This run uses the ASAP7 PDK with modified .lib files. The gates' delay, capacitance and power values were changed, so the results differ from those of the original ASAP7. The other PDK files (.lef, .gds, wire RC) are unchanged.

[src/rtl/cpu_pkg.sv]
// Shared CPU constants and encodings.
// Used by the controller, datapath and return-address stack.
package cpu_pkg;

    localparam int CPU_AW      = 12;
    localparam int STACK_DEPTH = 8;

    typedef enum logic [1:0] {
        PC_SRC_NEXT   = 2'd0,
        PC_SRC_BRANCH = 2'd1,
        PC_SRC_JUMP   = 2'd2,
        PC_SRC_STACK  = 2'd3
    } pc_src_t;

endpackage

[src/rtl/stack_regfile.sv]
// Return-address storage: one write port, one combinational read port.
// Contents are deliberately left unreset.
module stack_regfile
    import cpu_pkg::*;
#(
    parameter int AW    = CPU_AW,
    parameter int DEPTH = STACK_DEPTH,
    parameter int PW    = $clog2(DEPTH)
) (
    input  logic          clk,
    input  logic          we,
    input  logic [PW-1:0] widx,
    input  logic [AW-1:0] wdata,
    input  logic [PW-1:0] ridx,
    output logic [AW-1:0] rdata
);

    logic [AW-1:0] mem [DEPTH];

    always_ff @(posedge clk) begin
        if (we) begin
            mem[widx] <= wdata;
        end
    end

    assign rdata = mem[ridx];

endmodule

[src/rtl/stack_controller.sv]
// Return-address stack: occupancy pointer, push/pop/replace decode
// and sticky overflow/underflow flags around stack_regfile.
module stack_controller
    import cpu_pkg::*;
#(
    parameter int AW    = CPU_AW,
    parameter int DEPTH = STACK_DEPTH,
    parameter int PW    = $clog2(DEPTH)
) (
    input  logic          clk,
    input  logic          rst,
    input  logic          stack_push,
    input  logic          stack_pop,
    input  logic [AW-1:0] push_addr,
    input  logic          clear_err,
    output logic [AW-1:0] top_addr,
    output logic          empty,
    output logic          full,
    output logic [PW:0]   count,
    output logic          stack_overflow,
    output logic          stack_underflow
);

    localparam logic [PW:0] SP_MAX = (PW+1)'(DEPTH);

    logic [PW:0]   sp;
    logic [PW:0]   sp_nxt;
    logic [PW-1:0] top_idx;
    logic [PW-1:0] widx;
    logic [AW-1:0] rdata;
    logic          we;
    logic          ovf_set;
    logic          unf_set;
    logic          do_repl;
    logic          do_push;
    logic          do_pop;

    assign empty   = (sp == '0);
    assign full    = (sp == SP_MAX);
    assign count   = sp;
    assign top_idx = sp[PW-1:0] - 1'b1;

    // push+pop on an empty stack degenerates to a plain push
    assign do_repl = stack_push && stack_pop && !empty;
    assign do_push = stack_push && (!stack_pop || empty);
    assign do_pop  = stack_pop && !stack_push;

    always_comb begin
        sp_nxt  = sp;
        we      = 1'b0;
        widx    = sp[PW-1:0];
        ovf_set = 1'b0;
        unf_set = 1'b0;
        unique case (1'b1)
            do_repl: begin
                we   = 1'b1;
                widx = top_idx;
            end
            do_push: begin
                if (full) begin
                    ovf_set = 1'b1;
                end else begin
                    we     = 1'b1;
                    sp_nxt = sp + 1'b1;
                end
            end
            do_pop: begin
                if (empty) begin
                    unf_set = 1'b1;
                end else begin
                    sp_nxt = sp - 1'b1;
                end
            end
            default: ;
        endcase
    end

    always_ff @(posedge clk or negedge rst) begin
        if (!rst) begin
            sp              <= '0;
            stack_overflow  <= 1'b0;
            stack_underflow <= 1'b0;
        end else begin
            sp              <= sp_nxt;
            stack_overflow  <= ovf_set | (stack_overflow & ~clear_err);
            stack_underflow <= unf_set | (stack_underflow & ~clear_err);
        end
    end

    // gate the write so a reset mid-cycle cannot leak into storage
    stack_regfile #(
        .AW    (AW),
        .DEPTH (DEPTH),
        .PW    (PW)
    ) u_regfile (
        .clk   (clk),
        .we    (we & rst),
        .widx  (widx),
        .wdata (push_addr),
        .ridx  (top_idx),
        .rdata (rdata)
    );

    assign top_addr = empty ? '0 : rdata;

endmodule

[config.mk]
export PLATFORM = asap7
export DESIGN_NAME = stack_controller
export DESIGN_NICKNAME = d
export VERILOG_FILES = /design/src/rtl/cpu_pkg.sv /design/src/rtl/stack_regfile.sv /design/src/rtl/stack_controller.sv
export SDC_FILE = /design/constraint.sdc
export NUM_CORES = 1
export LEC_CHECK = 0
export BC_NLDM_LIB_FILES = /design/modified/asap7sc7p5t_AO_RVT_FF_nldm_211120.lib /design/modified/asap7sc7p5t_INVBUF_RVT_FF_nldm_220122.lib /design/modified/asap7sc7p5t_OA_RVT_FF_nldm_211120.lib /design/modified/asap7sc7p5t_SIMPLE_RVT_FF_nldm_211120.lib /design/modified/asap7sc7p5t_SEQ_RVT_FF_nldm_220123.lib
export BUFFER_PORTS_ARGS = -buffer_cell BUFx2_ASAP7_75t_R
export CAP_MARGIN = 20
export CORE_MARGIN = 0.5
export CORE_UTILIZATION = 25
export CORNER = BC
export CTS_CLUSTER_SIZE = 16
export DETAILED_ROUTE_END_ITERATION = 16
export SYNTH_ARGS = -nofsm -noshare
export SYNTH_HDL_FRONTEND = slang
export SYNTH_SLANG_ARGS = --single-unit
[constraint.sdc]
# times in ps, capacitances in fF
create_clock -name clk -period 490 [get_ports clk]
set_input_delay 122.5 -clock clk [delete_from_list [all_inputs] [get_ports clk]]
set_output_delay 122.5 -clock clk [all_outputs]
set_load 0.5 [all_outputs]
[asap7_excerpts/config.mk]
# From asap7/config.mk (excerpt)
# A value set with ?= is a default, which the design's own settings replace.
export DONT_USE_CELLS          = *x1p*_ASAP7* *xp*_ASAP7*
export DONT_USE_CELLS          += SDF* ICG*
export PLACE_DENSITY ?= 0.60
export MIN_ROUTING_LAYER       ?= M2
export MIN_CLK_ROUTING_LAYER   ?= M4
export MAX_ROUTING_LAYER       ?= M7
[asap7_excerpts/tech.lef]
# From asap7/lef/asap7_tech_1x_201209.lef (excerpt)
LAYER M1
  TYPE ROUTING ;
  DIRECTION VERTICAL ;
  PITCH 0.036 ;
  WIDTH 0.018 ;
END M1
LAYER M2
  TYPE ROUTING ;
  DIRECTION HORIZONTAL ;
  WIDTH 0.018 ;
  PITCH 0.045 0.036 ;
END M2
LAYER M3
  TYPE ROUTING ;
  DIRECTION VERTICAL ;
  PITCH 0.036 ;
  WIDTH 0.018 ;
END M3
LAYER M4
  TYPE ROUTING ;
  DIRECTION HORIZONTAL ;
  PITCH 0.048 ;
  WIDTH 0.024 ;
END M4
LAYER M5
  TYPE ROUTING ;
  DIRECTION VERTICAL ;
  PITCH 0.048 ;
  WIDTH 0.024 ;
END M5
LAYER M6
  TYPE ROUTING ;
  DIRECTION HORIZONTAL ;
  PITCH 0.064 ;
  WIDTH 0.032 ;
END M6
LAYER M7
  TYPE ROUTING ;
  DIRECTION VERTICAL ;
  PITCH 0.064 ;
  WIDTH 0.032 ;
  TYPE ROUTING ;
  DIRECTION VERTICAL ;
END M7
# From asap7/lef/asap7sc7p5t_28_R_1x_220121a.lef (excerpt)
SITE asap7sc7p5t
  CLASS CORE ;
  SIZE 0.054 BY 0.270 ;
END asap7sc7p5t
[asap7_excerpts/setRC.tcl]
# From asap7/setRC.tcl (excerpt)
# Resistance in kohm and capacitance in fF, per um of wire. Final timing uses extracted values instead.
set_layer_rc -layer M2 -resistance 4.62311E-02 -capacitance 1.84542E-01
set_layer_rc -layer M3 -resistance 3.63251E-02 -capacitance 1.53955E-01
set_layer_rc -layer M4 -resistance 2.03083E-02 -capacitance 1.89434E-01
set_layer_rc -layer M5 -resistance 1.93005E-02 -capacitance 1.71593E-01
set_layer_rc -layer M6 -resistance 1.18619E-02 -capacitance 1.76146E-01
set_layer_rc -layer M7 -resistance 1.25311E-02 -capacitance 1.47030E-01
set_wire_rc -signal -resistance 3.23151E-02 -capacitance 1.73323E-01
set_wire_rc -clock -resistance 5.13971E-02 -capacitance 1.44549E-01
[asap7_excerpts/modified/cells.lib]
/* Modified .lib (not the original ASAP7 values) */
/* An excerpt, not the whole library; the values are the modified ones that the flow read. It holds,
   for a selection of cell families, the type with the most total area after synthesis. Some cells
   of the worst setup path after layout are included. Delay tables are given for some arcs of that
   path, cut to the rows and columns near its slews and loads. Further tables are examples, with
   their first few index points only. All files have the units and conditions of the first. Other
   cells, attributes and tables are omitted. */
/* /design/modified/asap7sc7p5t_AO_RVT_FF_nldm_211120.lib (modified) */
library (asap7sc7p5t_AO_RVT_FF_nldm_211120) {
  delay_model : table_lookup;
  capacitive_load_unit (1,ff);
  leakage_power_unit : "1pW";
  time_unit : "1ps";
  voltage_unit : "1V";
  nom_voltage : 0.77;
  lu_table_template (delay_template_7x7_x1) {
    variable_1 : input_net_transition;
    variable_2 : total_output_net_capacitance;
  }
  power_lut_template (power_template_7x7_x1) {
    variable_1 : input_transition_time;
    variable_2 : total_output_net_capacitance;
  }
  cell (AO21x1_ASAP7_75t_R) {
    area : 0.08748;
    leakage_power () {
      value : 59.0509;
    }
    pin (Y) {
      direction : output;
      function : "(A1 * A2) + (B)";
      max_capacitance : 46.08;
      timing () {
        related_pin : "A1";
        timing_sense : positive_unate;
        timing_type : combinational;
        cell_rise (delay_template_7x7_x1) {
          index_1 ("5, 10, 20");
          index_2 ("0.72, 1.44");
          values ( \
            "14.3974, 17.0535", \
            "15.4226, 18.0829", \
            "17.1199, 19.8289" \
          );
        }
      }
      internal_power () {
        related_pin : "B";
        when : "(!A1 * !A2)";
        rise_power (power_template_7x7_x1) {
          index_1 ("5, 10");
          index_2 ("0.72, 1.44");
          values ( \
            "0.137019, 0.143465", \
            "0.13044, 0.135744" \
          );
        }
      }
    }
    pin (A1) {
      direction : input;
      capacitance : 0.638608;
    }
    pin (A2) {
      direction : input;
      capacitance : 0.653198;
    }
    pin (B) {
      direction : input;
      capacitance : 0.653497;
    }
  }
}
/* /design/modified/asap7sc7p5t_INVBUF_RVT_FF_nldm_220122.lib (modified) */
library (asap7sc7p5t_INVBUF_RVT_FF_nldm_211120) {
  lu_table_template (delay_template_7x7_x1) {
    variable_1 : input_net_transition;
    variable_2 : total_output_net_capacitance;
  }
  cell (BUFx2_ASAP7_75t_R) {
    area : 0.0729;
    leakage_power () {
      value : 118.291;
    }
    pin (Y) {
      direction : output;
      function : "A";
      max_capacitance : 92.16;
      timing () {
        related_pin : "A";
        timing_sense : positive_unate;
        timing_type : combinational;
        cell_fall (delay_template_7x7_x1) {
          index_1 ("20, 40");
          index_2 ("1.44, 2.88");
          values ( \
            "17.7954, 19.9718", \
            "22.4548, 24.758" \
          );
        }
      }
    }
    pin (A) {
      direction : input;
      capacitance : 0.478945;
    }
  }
  cell (INVx1_ASAP7_75t_R) {
    area : 0.04374;
    leakage_power () {
      value : 23.4837;
    }
    pin (Y) {
      direction : output;
      function : "!A";
      max_capacitance : 46.08;
      timing () {
        related_pin : "A";
        timing_sense : negative_unate;
        timing_type : combinational;
        cell_rise (delay_template_7x7_x1) {
          index_1 ("20, 40");
          index_2 ("2.88, 5.76");
          values ( \
            "18.9677, 27.9399", \
            "25.3, 36.1181" \
          );
        }
      }
    }
    pin (A) {
      direction : input;
      capacitance : 0.478601;
    }
  }
}
/* /design/modified/asap7sc7p5t_OA_RVT_FF_nldm_211120.lib (modified) */
library (asap7sc7p5t_OA_RVT_FF_nldm_211120) {
  lu_table_template (delay_template_7x7_x1) {
    variable_1 : input_net_transition;
    variable_2 : total_output_net_capacitance;
  }
  cell (OA21x2_ASAP7_75t_R) {
    area : 0.10206;
    leakage_power () {
      value : 78.1394;
    }
    pin (Y) {
      direction : output;
      function : "(A1 * B) + (A2 * B)";
      max_capacitance : 92.16;
      timing () {
        related_pin : "A1";
        timing_sense : positive_unate;
        timing_type : combinational;
        cell_rise (delay_template_7x7_x1) {
          index_1 ("5, 10, 20");
          index_2 ("1.44, 2.88, 5.76");
          values ( \
            "17.2003, 19.9833, 24.7503", \
            "18.8075, 21.5912, 26.3545", \
            "21.8889, 24.6439, 29.3975" \
          );
        }
      }
    }
    pin (A1) {
      direction : input;
      capacitance : 0.463768;
    }
    pin (A2) {
      direction : input;
      capacitance : 0.486368;
    }
    pin (B) {
      direction : input;
      capacitance : 0.477241;
    }
  }
}
/* /design/modified/asap7sc7p5t_SIMPLE_RVT_FF_nldm_211120.lib (modified) */
library (asap7sc7p5t_SIMPLE_RVT_FF_nldm_250407) {
  lu_table_template (delay_template_7x7) {
    variable_1 : input_net_transition;
    variable_2 : total_output_net_capacitance;
  }
  power_lut_template (power_template_7x7) {
    variable_1 : input_transition_time;
    variable_2 : total_output_net_capacitance;
  }
  cell (AND3x1_ASAP7_75t_R) {
    area : 0.08748;
    cell_leakage_power : 70.2857;
    leakage_power () {
      value : 70.2857;
    }
    pin (Y) {
      direction : output;
      function : "(A * B * C)";
      max_capacitance : 46.08;
      timing () {
        related_pin : "A";
        timing_sense : positive_unate;
        timing_type : combinational;
        cell_rise (delay_template_7x7) {
          index_1 ("5, 10");
          index_2 ("0.72, 1.44, 2.88");
          values ( \
            "19.2413, 22.3685, 27.7084", \
            "20.7752, 23.885, 29.2166" \
          );
        }
      }
    }
    pin (A) {
      direction : input;
      capacitance : 0.653322;
    }
    pin (B) {
      direction : input;
      capacitance : 0.612447;
    }
    pin (C) {
      direction : input;
      capacitance : 0.645417;
    }
  }
  cell (NAND2x1_ASAP7_75t_R) {
    area : 0.08748;
    cell_leakage_power : 83.246;
    leakage_power () {
      value : 83.246;
    }
    pin (Y) {
      direction : output;
      function : "(!A) + (!B)";
      max_capacitance : 46.08;
      timing () {
        related_pin : "B";
        timing_sense : negative_unate;
        timing_type : combinational;
        cell_fall (delay_template_7x7) {
          index_1 ("80, 160, 320");
          index_2 ("5.76, 11.52");
          values ( \
            "37.7189, 56.6596", \
            "47.1436, 72.4064", \
            "56.7695, 90.8403" \
          );
        }
      }
      internal_power () {
        related_pin : "B";
        rise_power (power_template_7x7) {
          index_1 ("5, 10");
          index_2 ("0.72, 1.44");
          values ( \
            "0.463596, 0.50686", \
            "0.422827, 0.460363" \
          );
        }
      }
    }
    pin (A) {
      direction : input;
      capacitance : 0.884764;
    }
    pin (B) {
      direction : input;
      capacitance : 0.886051;
    }
  }
  cell (NOR2x1_ASAP7_75t_R) {
    area : 0.08748;
    cell_leakage_power : 58.7173;
    leakage_power () {
      value : 58.7173;
    }
    pin (Y) {
      direction : output;
      function : "(!A * !B)";
      max_capacitance : 46.08;
      timing () {
        related_pin : "A";
        timing_sense : negative_unate;
        timing_type : combinational;
        cell_fall (delay_template_7x7) {
          index_1 ("20, 40, 80");
          index_2 ("0.72, 1.44, 2.88");
          values ( \
            "16.5835, 20.1013, 26.0012", \
            "21.3469, 25.9763, 33.6438", \
            "27.8153, 33.7627, 43.8858" \
          );
        }
      }
    }
    pin (A) {
      direction : input;
      capacitance : 0.882446;
    }
    pin (B) {
      direction : input;
      capacitance : 0.894394;
    }
  }
  cell (OR2x2_ASAP7_75t_R) {
    area : 0.08748;
    pin (Y) {
      direction : output;
      function : "(A) + (B)";
      max_capacitance : 92.16;
      timing () {
        related_pin : "B";
        timing_sense : positive_unate;
        timing_type : combinational;
        cell_fall (delay_template_7x7) {
          index_1 ("20, 40, 80");
          index_2 ("1.44, 2.88, 5.76");
          values ( \
            "37.7557, 42.1927, 49.6711", \
            "46.1476, 50.7463, 58.3619", \
            "57.7324, 62.5623, 70.3648" \
          );
        }
      }
    }
    pin (A) {
      direction : input;
      capacitance : 0.505225;
    }
    pin (B) {
      direction : input;
      capacitance : 0.503397;
    }
  }
  cell (OR5x1_ASAP7_75t_R) {
    area : 0.11664;
    cell_leakage_power : 42.3513;
    leakage_power () {
      value : 42.3513;
    }
    pin (Y) {
      direction : output;
      function : "(A) + (B) + (C) + (D) + (E)";
      max_capacitance : 46.08;
    }
    pin (A) {
      direction : input;
      capacitance : 0.499259;
    }
    pin (B) {
      direction : input;
      capacitance : 0.459781;
    }
    pin (C) {
      direction : input;
      capacitance : 0.458017;
    }
    pin (D) {
      direction : input;
      capacitance : 0.458374;
    }
    pin (E) {
      direction : input;
      capacitance : 0.494251;
    }
  }
  cell (TIEHIx1_ASAP7_75t_R) {
    area : 0.04374;
    cell_leakage_power : 1.1416;
    leakage_power () {
      value : 1.1416;
    }
    pin (H) {
      direction : output;
      function : "1";
    }
  }
  cell (XNOR2x1_ASAP7_75t_R) {
    area : 0.17496;
    cell_leakage_power : 199.079;
    leakage_power () {
      value : 199.079;
    }
    pin (Y) {
      direction : output;
      function : "(A * B) + (!A * !B)";
      max_capacitance : 46.08;
      timing () {
        related_pin : "A";
        timing_sense : non_unate;
        timing_type : combinational;
        cell_rise (delay_template_7x7) {
          index_1 ("5, 10, 20");
          index_2 ("0.72, 1.44, 2.88");
          values ( \
            "9.48915, 12.0247, 16.897", \
            "11.4964, 13.9841, 18.8525", \
            "14.6657, 17.7498, 22.9518" \
          );
        }
      }
    }
    pin (A) {
      direction : input;
      capacitance : 1.27773;
    }
    pin (B) {
      direction : input;
      capacitance : 1.29142;
    }
  }
}
/* /design/modified/asap7sc7p5t_SEQ_RVT_FF_nldm_220123.lib (modified) */
library (asap7sc7p5t_SEQ_RVT_FF_nldm_220123) {
  lu_table_template (delay_template_7x7) {
    variable_1 : input_net_transition;
    variable_2 : total_output_net_capacitance;
  }
  power_lut_template (passive_power_template_7x1) {
    variable_1 : input_transition_time;
  }
  cell (DFFASRHQNx1_ASAP7_75t_R) {
    area : 0.37908;
    pin (QN) {
      direction : output;
      function : "IQN";
      max_capacitance : 46.08;
      timing () {
        related_pin : "CLK";
        timing_sense : non_unate;
        timing_type : rising_edge;
        cell_rise (delay_template_7x7) {
          index_1 ("10, 20");
          index_2 ("5.76, 11.52, 23.04");
          values ( \
            "56.9343, 73.2693, 103.68", \
            "59.6179, 75.9468, 106.358" \
          );
        }
      }
    }
    pin (CLK) {
      direction : input;
      capacitance : 0.367301;
    }
    pin (D) {
      direction : input;
      capacitance : 0.455103;
    }
    pin (RESETN) {
      direction : input;
      capacitance : 0.586124;
    }
    pin (SETN) {
      direction : input;
      capacitance : 0.850056;
    }
    ff (IQN,IQNN) {
      clear : "!SETN";
      clocked_on : "CLK";
      next_state : "!D";
      preset : "!RESETN";
    }
  }
  cell (DFFHQNx1_ASAP7_75t_R) {
    area : 0.2916;
    leakage_power () {
      value : 201.935;
    }
    pin (QN) {
      direction : output;
      function : "IQN";
      max_capacitance : 46.08;
    }
    pin (CLK) {
      direction : input;
      capacitance : 0.381067;
      internal_power () {
        when : "(!D * !QN)";
        fall_power (passive_power_template_7x1) {
          index_1 ("5, 10");
          values ( \
            "1.00731, 0.999183" \
          );
        }
      }
    }
    pin (D) {
      direction : input;
      capacitance : 0.453585;
    }
    ff (IQN,IQNN) {
      clocked_on : "CLK";
      next_state : "!D";
    }
  }
}
# results with the modified .lib
[Use of the excerpt's cells after synthesis]
Cells by type
  DFFHQNx1: count 96, area of all instances 27.994 um2
  AO21x1: count 70, area of all instances 6.124 um2
  NAND2x1: count 51, area of all instances 4.461 um2
  OA21x2: count 41, area of all instances 4.184 um2
  AND3x1: count 45, area of all instances 3.937 um2
  DFFASRHQNx1: count 6, area of all instances 2.274 um2
  BUFx2: count 30, area of all instances 2.187 um2
  INVx1: count 44, area of all instances 1.925 um2
  NOR2x1: count 6, area of all instances 0.525 um2
  OR5x1: count 4, area of all instances 0.467 um2
  OR2x2: count 2, area of all instances 0.175 um2
  XNOR2x1: count 1, area of all instances 0.175 um2
  TIEHIx1: count 1, area of all instances 0.044 um2
  other types (32): count 174, area of all instances 21.083 um2
  total: count 571, area of all instances 75.554 um2

[Worst setup path after layout, arc by arc]
Loads are pin plus wire capacitance. Wire resistance can move a delay away from a plain table lookup.
Launch
  path kind: flip-flop to output port
  launch clock arrival: 46.8 ps
Arc by arc
  DFFASRHQNx1: timing arc CLK->QN, edges rise->rise, wire delay to the input 0.0 ps, slew at the input 19.2 ps, load 15.19 fF, arc delay 83.9 ps
  NAND2x1: timing arc B->Y, edges rise->fall, wire delay to the input 3.9 ps, slew at the input 102.1 ps, load 7.29 fF, arc delay 45.0 ps
  OR2x2: timing arc B->Y, edges fall->fall, wire delay to the input 0.9 ps, slew at the input 66.8 ps, load 3.41 fF, arc delay 60.0 ps
  INVx1: timing arc A->Y, edges fall->rise, wire delay to the input 0.4 ps, slew at the input 26.7 ps, load 5.46 fF, arc delay 29.3 ps
  NOR2x1: timing arc A->Y, edges rise->fall, wire delay to the input 0.6 ps, slew at the input 45.1 ps, load 0.80 fF, arc delay 22.7 ps
  BUFx2: timing arc A->Y, edges fall->fall, wire delay to the input 0.1 ps, slew at the input 24.1 ps, load 0.64 fF, arc delay 17.5 ps
At the end point
  data arrival time: 311.1 ps
  data required time: 367.5 ps
  slack: 56.4 ps

# results with the modified .lib
==> reports/metrics.cfg <==
[placement]
dpl.hpwl_um = 1100
place.gp.congestion = 0.539
numPortBuffers = 36

[drt]
wire_per_inst_um = 2.39
drt_iter0_drc = 116
finalWirelength_um = 1700
first_pass_iters = 3
drcViolationCount = 0
route.m4.wl_um = 135
routed_via_density = 7.34
ant_nets = 0
vias = 5216
wl_m3_um = 742
wl_m2_um = 786

[floorplanning]
die_w_um = 18.4
io_pins = 37
die_h_um = 18.4
core_area_sq_um = 300
die_area_sq_um = 338
start_util = 0.252
rows = 64

[critical_path]
cpPeakStageDelay_ps = 84
worst-path-buf-inv = 2
slowest_stage = DFFASRHQNx1
cpLargestDelayFamily = simple AND/OR/NAND/NOR gates
crit_path_end_kind = output pin
criticalPathCategory = reg -> out
worstPathMaxFanout = 18
path_cells = NAND2x1 > OR2x2 > INVx1 > NOR2x1 > BUFx2
crit_path_start_kind = flop
required_ps = 368
worst_ep_arrival_time_ps = 311

[global_routing]
grt_max_degree = 27
grt_pass1_vias = 4499
grt_pass1_wl_um = 2560
grt_util_all_layers = 0.0616
gr-total-overflow = 0

[synthesis]
ys_seq_area_frac = 0.401
postSynthCellCount = 571
synth_ff_type = DFFHQNx1
synth_async_sr_flop_share = 0.0588
synth_area_sq_um = 75.6
yosysUniqueCellTypes = 45
yosysWarnings = 1
ys_ff_latch = 102
synth_area_per_cell_sq_um = 0.132

[timing]
rsz0062_at_grt = no
skew_ps = 2.70
clock.fmax_mhz = 2310
finalSetupTns_ps = 0
final_hold_viol_count = 0
slew_viol_final = 0
period_share = 0.885
slew_headroom = 0.650
fin_crit_ps = 434
setup_violations = 0
tightestPinTransition_ps = 112

[cells_and_area]
layout_common_cells = DFFHQNx1 (96), AO21x1 (70), NAND2x1 (51), AND3x1 (45), INVx1 (44)
drive_above_1_share = 0.326
final_core_util = 0.267
layout_commonest_cell = DFFHQNx1
antennaDiodeCount = 0
fin_nets = 595
area_delta_synth_final_pct = 5.90
nFillCells = 1343

[clocking]
cts_tree = done
clockBufferDepth = 2
clk_pin_slew_ps = 19
post_cts_resize_count = 0
cts_sinks = 102
htreeDepth = 3
root_buffer = BUFx4
clock_latency_ps = 47
cts_buffers = 9
cts_setup_buffers = 0
postCtsHoldBufs = 0

[pwr]
ir_drop_v = 0.00412
p_leak_nw = 48.0
powerDensity_nw_per_um2 = 24600

[status]
outcome = finished clean

[job]
drv_cap = 0

[worst_hold_path]
worstHoldPathType = reg -> reg

## synthesized netlist by cell type (15+ instances only)
cell type,number,area share
AO21x1,70,0.081
BUFx3,15,0.017
OA22x2,16,0.031
BUFx2,30,0.029
NAND2x1,51,0.059
OA21x2,41,0.055
AO21x2,20,0.027
AND3x1,45,0.052
INVx1,44,0.025
DFFHQNx1,96,0.37
AND2x2,19,0.022
AOI21x1,30,0.046
## state kept, by name, summed over array words and instances, names as in the netlist
name and flops:
count 4, stack_overflow 1, stack_underflow 1, u_regfile.mem 96
## area by class of cell
class                   instances  area (sq um)  area share
multi-input cells             362          37.7       0.471
flip-flops and latches        102          30.3       0.378
repair buffers                 49          3.82      0.0477
well taps                     128          3.73      0.0466
inverters                      48          2.23      0.0279
clock buffers                  11          1.33      0.0166
clock inverters                 5         0.700     0.00875
tie cells                       6         0.262     0.00328
## layer usage
layer | GRT usage | vias up | share of wire
M4 | 0.0175 | 19 | 0.080
M3 | 0.108 | 277 | 0.44
M7 | 0 | - | 0
M1 | - | 1965 | -
M2 | 0.164 | 2955 | 0.46
M6 | 0 | 0 | 0
M5 | 0.0119 | 0 | 0.019
## worst paths after layout
kind	start	to	slack [ps]	cells past startpoint
worst max-delay path	count[2]	top_addr[9]	56	5
worst min-delay path	stack_overflow	stack_overflow	37	1
worst max register to register	count[2]	u_regfile.mem[6][2]	158	7
worst min register to register	stack_overflow	stack_overflow	37	1
max in group asynchronous	rst	count[0]	408	1
min in group asynchronous	rst	stack_overflow	69	1
## metrics by stage
stage / area (sq um) / std cells / total power, W / worst slack [ps] / hold WS (ps)
after floorplan: 75.8 / 576 / 0.00168 / 161 / 34.7
after global placement: 78.0 / 695 / 0.00180 / 118 / 37.0
after detailed placement: 78.0 / 695 / 0.00180 / 114 / 37.4
after CTS: 80.0 / 711 / 0.00197 / 60.2 / 37.6
after global routing: 80.0 / 711 / 0.00203 / 42.4 / 39.2
final: 80.0 / 711 / 0.00197 / 56.4 / 37.3
## where the power goes
group	internal [W]	switching (W)	total, W
clock network	0.0000890	0.0000930	0.000182
logic	0.000526	0.000355	0.000882
registers	0.000798	0.000104	0.000902
## logic make-up (layout without fill, tap and decap cells)
logic type	after synthesis	in the layout	synth area share
AOI/OAI and AO/OA	215	215	0.309
and+or+nand+nor	145	145	0.183
buffers and inverters	106	113	0.102
DFF	102	102	0.401
xor gates and xnor gates	2	2	0.00444
other	1	6	0.000579
Power figures use the tool's default switching activity.
